--- src/rtl/rc_pkg.sv ---
// Shared reservoir-computing constants, accumulator sizing and readout FSM states.
// Also used by the reservoir and training blocks.
package rc_pkg;

  localparam int N     = 20;
  localparam int XW    = 16;
  localparam int WW    = 8;
  localparam int YW    = 16;
  localparam int SHIFT = 8;

  // Wide enough to hold n full-scale products without wrap.
  function automatic int calc_aw(input int xw, input int ww, input int n);
    return xw + ww + $clog2(n);
  endfunction

  localparam int AW = calc_aw(XW, WW, N);

  typedef enum logic [1:0] {
    IDLE = 2'd0,
    ACC  = 2'd1,
    OUT  = 2'd2
  } state_t;

endpackage

--- src/rtl/reservoir_readout_mac_if.sv ---
// Snapshot/result bundle between the reservoir, the readout MAC and its consumer.
interface reservoir_readout_mac_if #(
  parameter int N  = rc_pkg::N,
  parameter int XW = rc_pkg::XW,
  parameter int WW = rc_pkg::WW,
  parameter int YW = rc_pkg::YW
);

  logic            start;
  logic [N*XW-1:0] x_flat;
  logic [N*WW-1:0] w_flat;
  logic            out_ready;
  logic            busy;
  logic            y_valid;
  logic [YW-1:0]   y_data;
  logic            overflow;
  logic            start_dropped;

  modport master (
    output start, x_flat, w_flat, out_ready,
    input  busy, y_valid, y_data, overflow, start_dropped
  );

  modport slave (
    input  start, x_flat, w_flat, out_ready,
    output busy, y_valid, y_data, overflow, start_dropped
  );

endinterface

--- src/rtl/rc_sat_shift.sv ---
// Truncating right shift of an accumulator followed by unsigned saturation to YW bits.
module rc_sat_shift #(
  parameter int AW    = rc_pkg::AW,
  parameter int YW    = rc_pkg::YW,
  parameter int SHIFT = rc_pkg::SHIFT
) (
  input  logic [AW-1:0] acc_in,
  output logic [YW-1:0] y_out,
  output logic          overflow
);

  logic [AW-1:0] shifted;

  assign shifted  = acc_in >> SHIFT;
  // Any set bit above the result width means the value does not fit.
  assign overflow = |shifted[AW-1:YW];
  assign y_out    = overflow ? {YW{1'b1}} : shifted[YW-1:0];

endmodule

--- src/rtl/reservoir_readout_mac.sv ---
// Readout stage: snapshots N neuron outputs and weights, then sums x_i*w_i with one
// MAC per clock and presents the scaled, saturated result on a valid/ready port.
module reservoir_readout_mac #(
  parameter int N     = rc_pkg::N,
  parameter int XW    = rc_pkg::XW,
  parameter int WW    = rc_pkg::WW,
  parameter int YW    = rc_pkg::YW,
  parameter int SHIFT = rc_pkg::SHIFT
) (
  input  logic                  clk,
  input  logic                  reset,
  reservoir_readout_mac_if.slave bus
);

  import rc_pkg::*;

  localparam int AW = calc_aw(XW, WW, N);
  localparam int IW = $clog2(N);
  localparam int PW = XW + WW;

  state_t          state_reg, state_next;
  logic [IW-1:0]   idx_reg;
  logic [AW-1:0]   acc_reg;
  logic [YW-1:0]   y_data_reg;
  logic            overflow_reg;
  logic            start_dropped_reg;

  logic [XW-1:0]   x_snap_reg [N];
  logic [WW-1:0]   w_snap_reg [N];

  logic            capture;
  logic            last_term;
  logic [PW-1:0]   product;
  logic [AW-1:0]   acc_sum;
  logic [YW-1:0]   sat_y;
  logic            sat_ovf;
  logic            busy;
  logic            y_valid;

  assign capture   = (state_reg == IDLE) && bus.start;
  assign last_term = (idx_reg == IW'(N - 1));
  assign product   = PW'(x_snap_reg[idx_reg]) * PW'(w_snap_reg[idx_reg]);
  assign acc_sum   = acc_reg + AW'(product);

  // Inputs are only trusted on the start edge; afterwards the snapshot is the source.
  generate
    for (genvar gi = 0; gi < N; gi++) begin : g_snap
      always_ff @(posedge clk) begin
        if (reset) begin
          x_snap_reg[gi] <= '0;
          w_snap_reg[gi] <= '0;
        end else if (capture) begin
          x_snap_reg[gi] <= bus.x_flat[gi*XW +: XW];
          w_snap_reg[gi] <= bus.w_flat[gi*WW +: WW];
        end
      end
    end
  endgenerate

  rc_sat_shift #(
    .AW    (AW),
    .YW    (YW),
    .SHIFT (SHIFT)
  ) u_sat_shift (
    .acc_in   (acc_sum),
    .y_out    (sat_y),
    .overflow (sat_ovf)
  );

  always_ff @(posedge clk) begin
    if (reset) begin
      state_reg         <= IDLE;
      idx_reg           <= '0;
      acc_reg           <= '0;
      y_data_reg        <= '0;
      overflow_reg      <= 1'b0;
      start_dropped_reg <= 1'b0;
    end else begin
      state_reg <= state_next;
      if (bus.start && (state_reg != IDLE)) begin
        start_dropped_reg <= 1'b1;
      end
      case (state_reg)
        IDLE: begin
          if (bus.start) begin
            acc_reg <= '0;
            idx_reg <= '0;
          end
        end
        ACC: begin
          acc_reg <= acc_sum;
          if (last_term) begin
            y_data_reg   <= sat_y;
            overflow_reg <= sat_ovf;
          end else begin
            idx_reg <= idx_reg + 1'b1;
          end
        end
        default: ;
      endcase
    end
  end

  always_comb begin
    state_next = state_reg;
    case (state_reg)
      IDLE:    if (bus.start)     state_next = ACC;
      ACC:     if (last_term)     state_next = OUT;
      OUT:     if (bus.out_ready) state_next = IDLE;
      default:                    state_next = IDLE;
    endcase
  end

  always_comb begin
    busy    = 1'b0;
    y_valid = 1'b0;
    case (state_reg)
      ACC: busy = 1'b1;
      OUT: begin
        busy    = 1'b1;
        y_valid = 1'b1;
      end
      default: ;
    endcase
  end

  assign bus.busy          = busy;
  assign bus.y_valid       = y_valid;
  assign bus.y_data        = y_data_reg;
  assign bus.overflow      = overflow_reg;
  assign bus.start_dropped = start_dropped_reg;

endmodule

--- src/flat_wrapper.sv ---
// flat-port wrapper written by rule: the top's interface ports become plain ports
module reservoir_readout_mac_flat import rc_pkg::*;
#(
  parameter int N     = rc_pkg::N,
  parameter int XW    = rc_pkg::XW,
  parameter int WW    = rc_pkg::WW,
  parameter int YW    = rc_pkg::YW,
  parameter int SHIFT = rc_pkg::SHIFT
)
  (clk, reset, bus_start, bus_x_flat, bus_w_flat, bus_out_ready, bus_busy, bus_y_valid, bus_y_data, bus_overflow, bus_start_dropped);
  reservoir_readout_mac_if #(.N(N), .XW(XW), .WW(WW), .YW(YW)) bus_i ();
  input  logic clk;
  input  logic reset;
  input wire logic [$bits(bus_i.start)-1:0] bus_start;
  input wire logic [$bits(bus_i.x_flat)-1:0] bus_x_flat;
  input wire logic [$bits(bus_i.w_flat)-1:0] bus_w_flat;
  input wire logic [$bits(bus_i.out_ready)-1:0] bus_out_ready;
  output wire logic [$bits(bus_i.busy)-1:0] bus_busy;
  output wire logic [$bits(bus_i.y_valid)-1:0] bus_y_valid;
  output wire logic [$bits(bus_i.y_data)-1:0] bus_y_data;
  output wire logic [$bits(bus_i.overflow)-1:0] bus_overflow;
  output wire logic [$bits(bus_i.start_dropped)-1:0] bus_start_dropped;
  assign bus_i.start = bus_start;
  assign bus_i.x_flat = bus_x_flat;
  assign bus_i.w_flat = bus_w_flat;
  assign bus_i.out_ready = bus_out_ready;
  assign bus_busy = bus_i.busy;
  assign bus_y_valid = bus_i.y_valid;
  assign bus_y_data = bus_i.y_data;
  assign bus_overflow = bus_i.overflow;
  assign bus_start_dropped = bus_i.start_dropped;
  reservoir_readout_mac #(.N(N), .XW(XW), .WW(WW), .YW(YW), .SHIFT(SHIFT)) u_core (.clk(clk), .reset(reset), .bus(bus_i));
endmodule
--- config.mk ---
export PLATFORM = asap7
export DESIGN_NAME = reservoir_readout_mac_flat
export DESIGN_NICKNAME = d
export VERILOG_FILES = /design/src/rtl/rc_pkg.sv /design/src/rtl/reservoir_readout_mac_if.sv /design/src/rtl/rc_sat_shift.sv /design/src/rtl/reservoir_readout_mac.sv /design/src/flat_wrapper.sv
export SDC_FILE = /design/constraint.sdc
export NUM_CORES = 1
export LEC_CHECK = 0
export BUFFER_PORTS_ARGS = -buffer_cell BUFx2_ASAP7_75t_R
export CAP_MARGIN = 20
export CORE_ASPECT_RATIO = 1.2
export CORE_MARGIN = 1.5
export CORE_UTILIZATION = 50
export CORNER = TC
export DETAILED_ROUTE_END_ITERATION = 8
export PLACE_DENSITY = 0.76
export SLEW_MARGIN = 20
export SYNTH_ARGS = -nofsm -noshare
export SYNTH_HDL_FRONTEND = slang
export SYNTH_SLANG_ARGS = --single-unit
export TNS_END_PERCENT = 20
--- constraint.sdc ---
# times in ps, capacitances in fF
create_clock -name clk -period 1185 [get_ports clk]
set_input_delay 118.5 -clock clk [delete_from_list [all_inputs] [get_ports clk]]
set_output_delay 118.5 -clock clk [all_outputs]
set_load 1 [all_outputs]
## Yosys cells after proc, flatten, opt, wreduce, memory -nomap -nowiden

Memory sizes are Yosys's and may differ from the RTL's. A register that Yosys moved wholly into a read port is not among the register bits.
Cells that the tools add are included.

| cells by class | value |
|---|---|
| add/sub/neg operators | 2 |
| $mul | 1 |
| reductions and logical operators | 11 |
| bitwise logic cells | 40 |
| multiplexer cells | 61 |
| eq/ne operators | 7 |

Operators with widths:

| operator | count |
|---|---|
| two-way mux 16 bit | 21 |
| two-way mux 8 bit | 20 |
| one-hot mux 29 bit (2 select lines) | 1 |
| bitwise OR 1 bit | 40 |
| two-way mux 5 bit | 6 |
| adder 29 x 24 -> 29 bit | 1 |
| two-way mux 29 bit | 1 |
| multiplier 16 x 8 -> 24 bit | 1 |
| one-hot mux 5 bit (2 select lines) | 1 |
| two-way mux 1 bit | 7 |
| two-way mux 2 bit | 3 |
| != test 2 bit (second input constant) | 3 |
| one-hot mux 2 bit (3 select lines) | 1 |
| AND reduction 3 bit | 2 |
| adder 5 x 1 -> 5 bit (second input constant) | 1 |
| equality test 5 bit (second input constant) | 1 |
| OR reduction 5 bit | 1 |
| AND reduction 2 bit | 2 |
| nonzero test 2 bit | 2 |
| equality test 2 x 1 -> 1 bit (second input constant) | 1 |
| equality test 2 bit (second input constant) | 1 |
| logical AND 1 bit | 2 |
| zero test 2 bit | 1 |
| != test 2 x 1 -> 1 bit (second input constant) | 1 |
| OR reduction 2 bit | 1 |

| storage, ports and cells | value |
|---|---|
| register bits | 54 |
| output and inout bits | 20 |
| bits of input ports | 484 |
| bits in writable memories | 480 |
| word-level logic and storage cells | 130 |
| memories kept | 2 |

Memories:

| memory | words | width | rd ports | clocked after memory_dff | wr ports | line | source |
|---|---|---|---|---|---|---|---|
| u_core.x_snap_reg | 20 | 16 | 1 | 1 | 20 | reservoir_readout_mac.sv:28 | `logic [XW-1:0] x_snap_reg [N];` |
| u_core.w_snap_reg | 20 | 8 | 1 | 1 | 20 | reservoir_readout_mac.sv:29 | `logic [WW-1:0] w_snap_reg [N];` |

## Logic depth before layout (Yosys ltp)

Gate-level depths: netlist of run 1.

| logic depth | value |
|---|---|
| depth after elaboration | 6 |
| mapped depth | 36 |
| gate-level depth less buffers | 28 |

## Modules after synthesis

From an unflattened synthesis of run 1, not the netlist that was laid out.

| second synthesis, totals | value |
|---|---|
| cells, all modules | 3,260 |
| area total of the unflattened synthesis | 417.484 um2 |

By module, submodules not included:

| module | times used | area an instance (um2) | sequential area each (um2) | cells each |
|---|---|---|---|---|
| reservoir_readout_mac | 1 | 414.772 | 157.172 | 3,241 |
| rc_sat_shift | 1 | 2.712 | 0.000 | 19 |

## Worst setup path after synthesis of run 1

No wires, ideal clock.

| path | value |
|---|---|
| kind | register to register |
| start point | register (tool-made name) |
| end point | register u_core.overflow_reg, in the netlist u_core.bus.overflow |
| arrival time | 1,145.8 ps |
| buffers on the path | 11 |
| stages on the path, launching flop included | 35 |
| setup slack | 19.0 ps |
| path through | DFFHQNx1 > BUFx6f > BUFx4f > BUFx6f > BUFx4f > BUFx2 > BUFx3 > BUFx2 > BUFx2 > OA211x2 > OR3x1 > AND3x1 > OA21x2 > AO21x1 > BUFx3 > NAND2x1 > FAx1 > FAx1 > INVx1 > FAx1 > INVx1 > FAx1 > XOR2x2 > AND4x1 > NAND3x1 > OA211x2 > OA211x2 > OR5x1 > OA21x2 > AOI211x1 > OA21x2 > BUFx3 > BUFx3 > OR3x1 > OA211x2 |

RTL lines:

| item | line | source |
|---|---|---|
| end signal, assigned | reservoir_readout_mac.sv:94 | `overflow_reg <= sat_ovf;` |
| end, declared | reservoir_readout_mac.sv:25 | `logic overflow_reg;` |

==> results of run 1 <==
[layer usage]
metal	up-vias	GRT usage [%]	part of all wire (%)	routed length, µm
M7	-	0	0	0
M6	0	0	0	0
M5	0	3.684	5.2	547
M4	339	4.016	13	1370
M3	2054	22.35	45	4733
M2	16260	27.84	36	3795
M1	11300	-	-	-
[cell usage after synthesis, types with 39 or more instances]
master,number
XNOR2x2,40
OA21x2,79
OR3x1,97
AO22x1,485
DFFHQNx1,539
INVx1,660
BUFx2,197
AND2x2,117
BUFx3,39
NAND2x1,296
OA211x2,222
AND3x1,49
AO21x1,74
FAx1,103
[cells by family (layout without fill, tap and decap cells)]
group	Yosys count	in the layout
flops	539	539
compound gates	947	948
xor+xnor	67	67
buf+inv	915	1262
simple gates	659	661
fa+ha+maj	123	123
[per-stage QoR]
| stage | TNS, ps | setup slack (ps) |
|---|---|---|
| 2_1_floorplan | 0 | 19.00 |
| 3_3_place_gp | 0 | 33.80 |
| 3_5_place_dp | 0 | 25.30 |
| 4_1_cts | 0 | 18.97 |
| 5_1_grt | -2.625 | -0.9147 |
| 6_report | 0 | 37.67 |
[repair_timing]
action | in CTS | in global routing
endpoints found under the setup margin | 0 | 20
gates resized for setup | 0 | 5
setup buffers | 0 | 14
hold endpoints to repair | 0 | 0
[worst max-delay path, delay by kind of cell, from the launching register on]
family	cells	cell delay, ps
fa+ha+maj	6	298
simple gates	8	247
compound gates	9	318
buf+inv	5	140
flops	1	99
[worst paths after layout]
kind,start,to
max,flip-flop,u_core.bus.y_data[10]$_SDFFE_PP0P_
min,bus_x_flat[139],u_core.x_snap_reg[8][11]$_SDFFCE_PN0P_
max reg2reg,flip-flop,u_core.bus.y_data[10]$_SDFFE_PP0P_
min reg2reg,u_core.bus.start_dropped$_SDFFE_PP0P_,u_core.bus.start_dropped$_SDFFE_PP0P_
[power groups by stage]
stage / sequential (W) / clock, W / combinational, W
final: 0.000616 / 0.000394 / 0.000448
after detailed placement: 0.000635 / 0 / 0.000429
after CTS: 0.000617 / 0.000396 / 0.000430
after global placement: 0.000635 / 0 / 0.000427
after global routing: 0.000617 / 0.000410 / 0.000468
after floorplan: 0.000631 / 0 / 0.000373
[layout make-up]
cell class / count / area (µm²)
repair buffers: 547 / 42.50
clock buffers: 47 / 11.62
flip-flops and latches: 539 / 157.2
well taps: 291 / 8.486
fillers: 4265 / 364.3
clock inverters: 5 / 0.5103
inverters: 663 / 29.07
multi-input cells: 1799 / 209.9
==> flow_metrics.tcl, run 1 <==
set metrics [dict create \
    status "complete, but fails checks" \
    violations "slew limit" \
    drt-pass1-iter-count 4 \
    area_growth_pct 10.51 \
    fin_util_pct 55.77 \
    grtUsageTotal_pct 11.78 \
    total_power_w 0.001458 \
    final-setup-viol-count 0 \
    die_w_um 29.32 \
    synth_compound_area_share_pct 28.02 \
    internal_power_w 0.001016 \
    period_share_pct 96.82 \
    post_dp_cell_area_um2 444.7 \
    p_sw_share_pct 30.26 \
    yosys.area.top_type_share_pct 37.81 \
    clk_pin_slew_ps 21 \
    synthArstFlopShare_pct 0 \
    synth_comb_area_leader "compound AO/OA/AOI/OAI gates" \
    hold_depth 2 \
    worst-setup-path-type "flip-flop to flip-flop" \
    ctsLongestPathBuffers 3 \
    synth_cell_type_count 45 \
    tritoncts "built" \
    hp-class "input pin to flip-flop" \
    viasPerCell 7.698 \
    pwr-share-clk_pct 27.0 \
    cts_hold_buf 0 \
    p_per_area_nw_per_um2 3174 \
    gp_congestion 0.5881 \
    final_cells 3891 \
    core_um2 823.7 \
    clock.fmax_ghz 0.8716 \
    pwr-share-comb_pct 30.7 \
    hold_violations 0 \
    syn_inst 3250 \
    path_max_fanout 82 \
    syn_nets 3837 \
    synthAdderAreaFrac_pct 5.690 \
    power_frac_seq_pct 42.2 \
    worst_pin_slew_ps 382.8 \
    synthSimpleGateAreaFrac_pct 14.05 \
    placed_cells 3820 \
    final_max_slew_viol_count 177 \
    post-route-min-period_ps 1147 \
    arrival_ps 1244 \
    vdd_ir_drop_max_uv 1540 \
    layout_common_cells "INVx1, DFFHQNx1, BUFx2, AO22x1, NAND2x1" \
    vias 29950 \
    grt_pass1_wl_um 15200 \
    wl_um 10450 \
    nNetsFinal 4165 \
    fin_hold_ws_ps 30.79 \
    fp.dieH_um 34.58 \
    clock_sinks 539 \
    synth-seq-area-share_pct 37.81 \
    cp.required_ps 1281 \
    drv_cap 0 \
    finalInstanceArea_um2 459.3 \
    postSynthAreaPerCell_um2 0.1279 \
    synth_xor_area_share_pct 2.589 \
    cp-start-kind "flip-flop" \
    worstSkewPairLatency_ps 107 \
    antenna_cells 0 \
    die_area_um2 1014 \
    start_util_pct 50.46 \
    cts.root.buffer_cell "BUFx8" \
    netSwitchingPower_w 0.0004413 \
    ys_seq_elements 539 \
    placement.io_buffers 503 \
    synthTopCellsByArea "DFFHQNx1, AO22x1, INVx1, NAND2x1, OA211x2" \
    layout_commonest_cell "INVx1" \
    antenna_violating_nets_post_route 0 \
    remaining_drc_errors 0 \
    ys_warn_count 25 \
    overflow 0 \
    grt_pass1_vias 26400 \
    cp_slowest_stage_delay_ps 99 \
    synthFlopType "DFFHQNx1" \
    crit_slowest_cell "DFFHQNx3" \
    reg2reg_setup_slack_ps 38 \
    grt_max_degree 202 \
    clock-skew-final_ps 13.85 \
    relSlewSlack_pct -19.62 \
    largest_reg_flops 320 \
    leakage_nw 398.5 \
    drive_gt1_share_pct 32.14 \
    place_hpwl_um 7744 \
    syn_area_um2 415.6 \
    end_kind "flip-flop" \
    reg2regPathDepth 28 \
    ioPinCount 504 \
    h-tree-depth 1 \
    rows 116 \
    cts_buffers 28 \
    synth_top_cell_by_area "DFFHQNx1" \
    wl_per_cell_um 2.685 \
    drtIter0Drc 883 \
    cpMostUsedCell "FAx1" \
]
(Power assumes the default switching activity.)
==> run 2, diff against run 1 <==
--- a/config.mk
+++ b/config.mk
@@ -9,10 +9,10 @@
 export CAP_MARGIN = 20
 export CORE_ASPECT_RATIO = 1.2
 export CORE_MARGIN = 1.5
-export CORE_UTILIZATION = 50
+export CORE_UTILIZATION = 52
 export CORNER = TC
 export DETAILED_ROUTE_END_ITERATION = 8
-export PLACE_DENSITY = 0.76
+export PLACE_DENSITY = 0.78
 export SLEW_MARGIN = 20
 export SYNTH_ARGS = -nofsm -noshare
 export SYNTH_HDL_FRONTEND = slang
==> run 2 against run 1 <==
Against the previous run:
- clock power is 5.1% higher
- the run still ends with slew limit unresolved
- cell count is 0.15% higher
- non-clock buffer count rose by 14
- combinational power is essentially flat
- core utilization grew 2.6 points
- critical endpoint is now u_core.bus.overflow$_SDFFE_PP0P_
- count of clock-buffer cells in the layout is 2 lower
- register-to-register slack worse by 12 ps
- critical path depth decreased by 3
==> flow_metrics.tcl, run 2 (synthesis results as in run 1) <==
set metrics [dict create \
    clk_pin_slew_ps 19 \
    die_area_um2 978.6 \
    period_share_pct 97.81 \
    cpMostUsedCell "FAx1" \
    remaining_drc_errors 0 \
    post_dp_cell_area_um2 445.5 \
    cp.required_ps 1271 \
    nNetsFinal 4177 \
    cp_slowest_stage_delay_ps 76 \
    overflow 0 \
    status "complete, but fails checks" \
    drtIter0Drc 792 \
    antenna_violating_nets_post_route 0 \
    worstSkewPairLatency_ps 106 \
    rsz0062_at_grt "false" \
    vdd_ir_drop_max_uv 1681 \
    hold_violations 0 \
    placement.io_buffers 503 \
    end_kind "flip-flop" \
    drive_gt1_share_pct 32.32 \
    layout_common_cells "INVx1, DFFHQNx1, BUFx2, AO22x1, NAND2x1" \
    place_hpwl_um 7752 \
    start_util_pct 52.43 \
    leakage_nw 404.6 \
    clock-skew-final_ps 14.13 \
    grt_pass1_vias 27000 \
    wl_m4_um 1392 \
    wl_m3_um 4750 \
    die_w_um 28.81 \
    hp-class "input pin to flip-flop" \
    grtUsageTotal_pct 12.14 \
    drt-pass1-iter-count 4 \
    h-tree-depth 1 \
    wl_per_cell_um 2.654 \
    cp-start-kind "flip-flop" \
    wirelength_m2_um 3639 \
    pre_cts_slack_ps 31.22 \
    highest_layer "M7" \
    grt_max_degree 199 \
    p_per_area_nw_per_um2 3197 \
    area_growth_pct 11.26 \
    rows 114 \
    layout_commonest_cell "INVx1" \
    vias 30060 \
    path_max_fanout 101 \
    arrival_ps 1245 \
    worst_pin_slew_ps 376.5 \
    final_max_slew_viol_count 80 \
    finalInstanceArea_um2 462.5 \
    post-route-min-period_ps 1159 \
    antenna_cells 0 \
    cp_top_family "compound AO/OA/AOI/OAI gates" \
    total_power_w 0.001479 \
    clock_sinks 539 \
    cts.root.buffer_cell "BUFx8" \
    cts_buffers 29 \
    relSlewSlack_pct -17.66 \
    viasPerCell 7.712 \
    gp_congestion 0.5919 \
    fin_ws_ps 25.95 \
    crit_buf_inv 4 \
    violations "slew limit" \
    ioPinCount 504 \
    wl_um 10340 \
    final-setup-viol-count 0 \
    core_um2 792.8 \
    clock.fmax_ghz 0.8628 \
    ctsLongestPathBuffers 3 \
    crit_slowest_cell "FAx1" \
    largest_reg_flops 320 \
    tritoncts "built" \
    drv_cap 0 \
    fp.dieH_um 33.97 \
    fin_tns_setup_ps 0 \
    worst-setup-path-type "flip-flop to flip-flop" \
    grt_pass1_wl_um 15210 \
]
==> run 2: changes by cell type in the layout (fill, tap and decap cells not counted), moves of 3 or more <==
cell and delta:
AO21x1 +3, AO21x2 -3, BUFx10 -9, BUFx24 +10, BUFx3 +5, BUFx6f +9
==> run 2: repair_timing <==
item / CTS / global route
setup buffers: 0 / 12
resized for setup: 0 / 2
hold buffers: 0 / 0
hold endpoints to repair: 0 / 0
endpoints found under the setup margin: 0 / 19
==> run 2: layout make-up <==
type / count / area, µm²
fillers: 4151 / 330.4
well taps: 286 / 8.340
repair buffers: 561 / 45.42
multi-input cells: 1796 / 209.4
clock buffers: 45 / 12.28
inverters: 663 / 29.07
flip-flops and latches: 539 / 157.2
clock inverters: 7 / 0.6707
==> run 2: path summary, 6_finish.rpt <==
path / from / end / slack (ps) / cells after the start
max: flip-flop / u_core.bus.overflow$_SDFFE_PP0P_ / 26 / 25
min: bus_x_flat[28] / u_core.x_snap_reg[1][12]$_SDFFCE_PN0P_ / 31 / 2
min reg2reg: u_core.bus.start_dropped$_SDFFE_PP0P_ / u_core.bus.start_dropped$_SDFFE_PP0P_ / 53 / 1
max reg2reg: flip-flop / u_core.bus.overflow$_SDFFE_PP0P_ / 26 / 25
==> run 2: metrics by stage <==
stage	cells	util (%)	hold WS (ps)
global route	3897	58.33	22.72
detailed placement	3827	56.19	53.82
global placement	3827	56.19	53.27
floorplan	3250	-	51.81
CTS	3879	57.83	24.77
finish	3897	58.33	31.23
==> run 2: per-layer routing <==
layer | global-route usage, % | vias to the layer above
M1 | - | 11320
M2 | 28.06 | 16300
M3 | 23.36 | 2060
M4 | 4.361 | 371
M5 | 3.745 | 6
M6 | 0 | 2
M7 | 0.06259 | -
==> run 2: power breakdown <==
part | total, W | internal [W] | leakage (nW) | switching [W]
logic | 0.000449 | 0.000219 | 264 | 0.000230
registers | 0.000616 | 0.000594 | 121 | 0.0000217
clock network | 0.000414 | 0.000221 | 19.9 | 0.000193
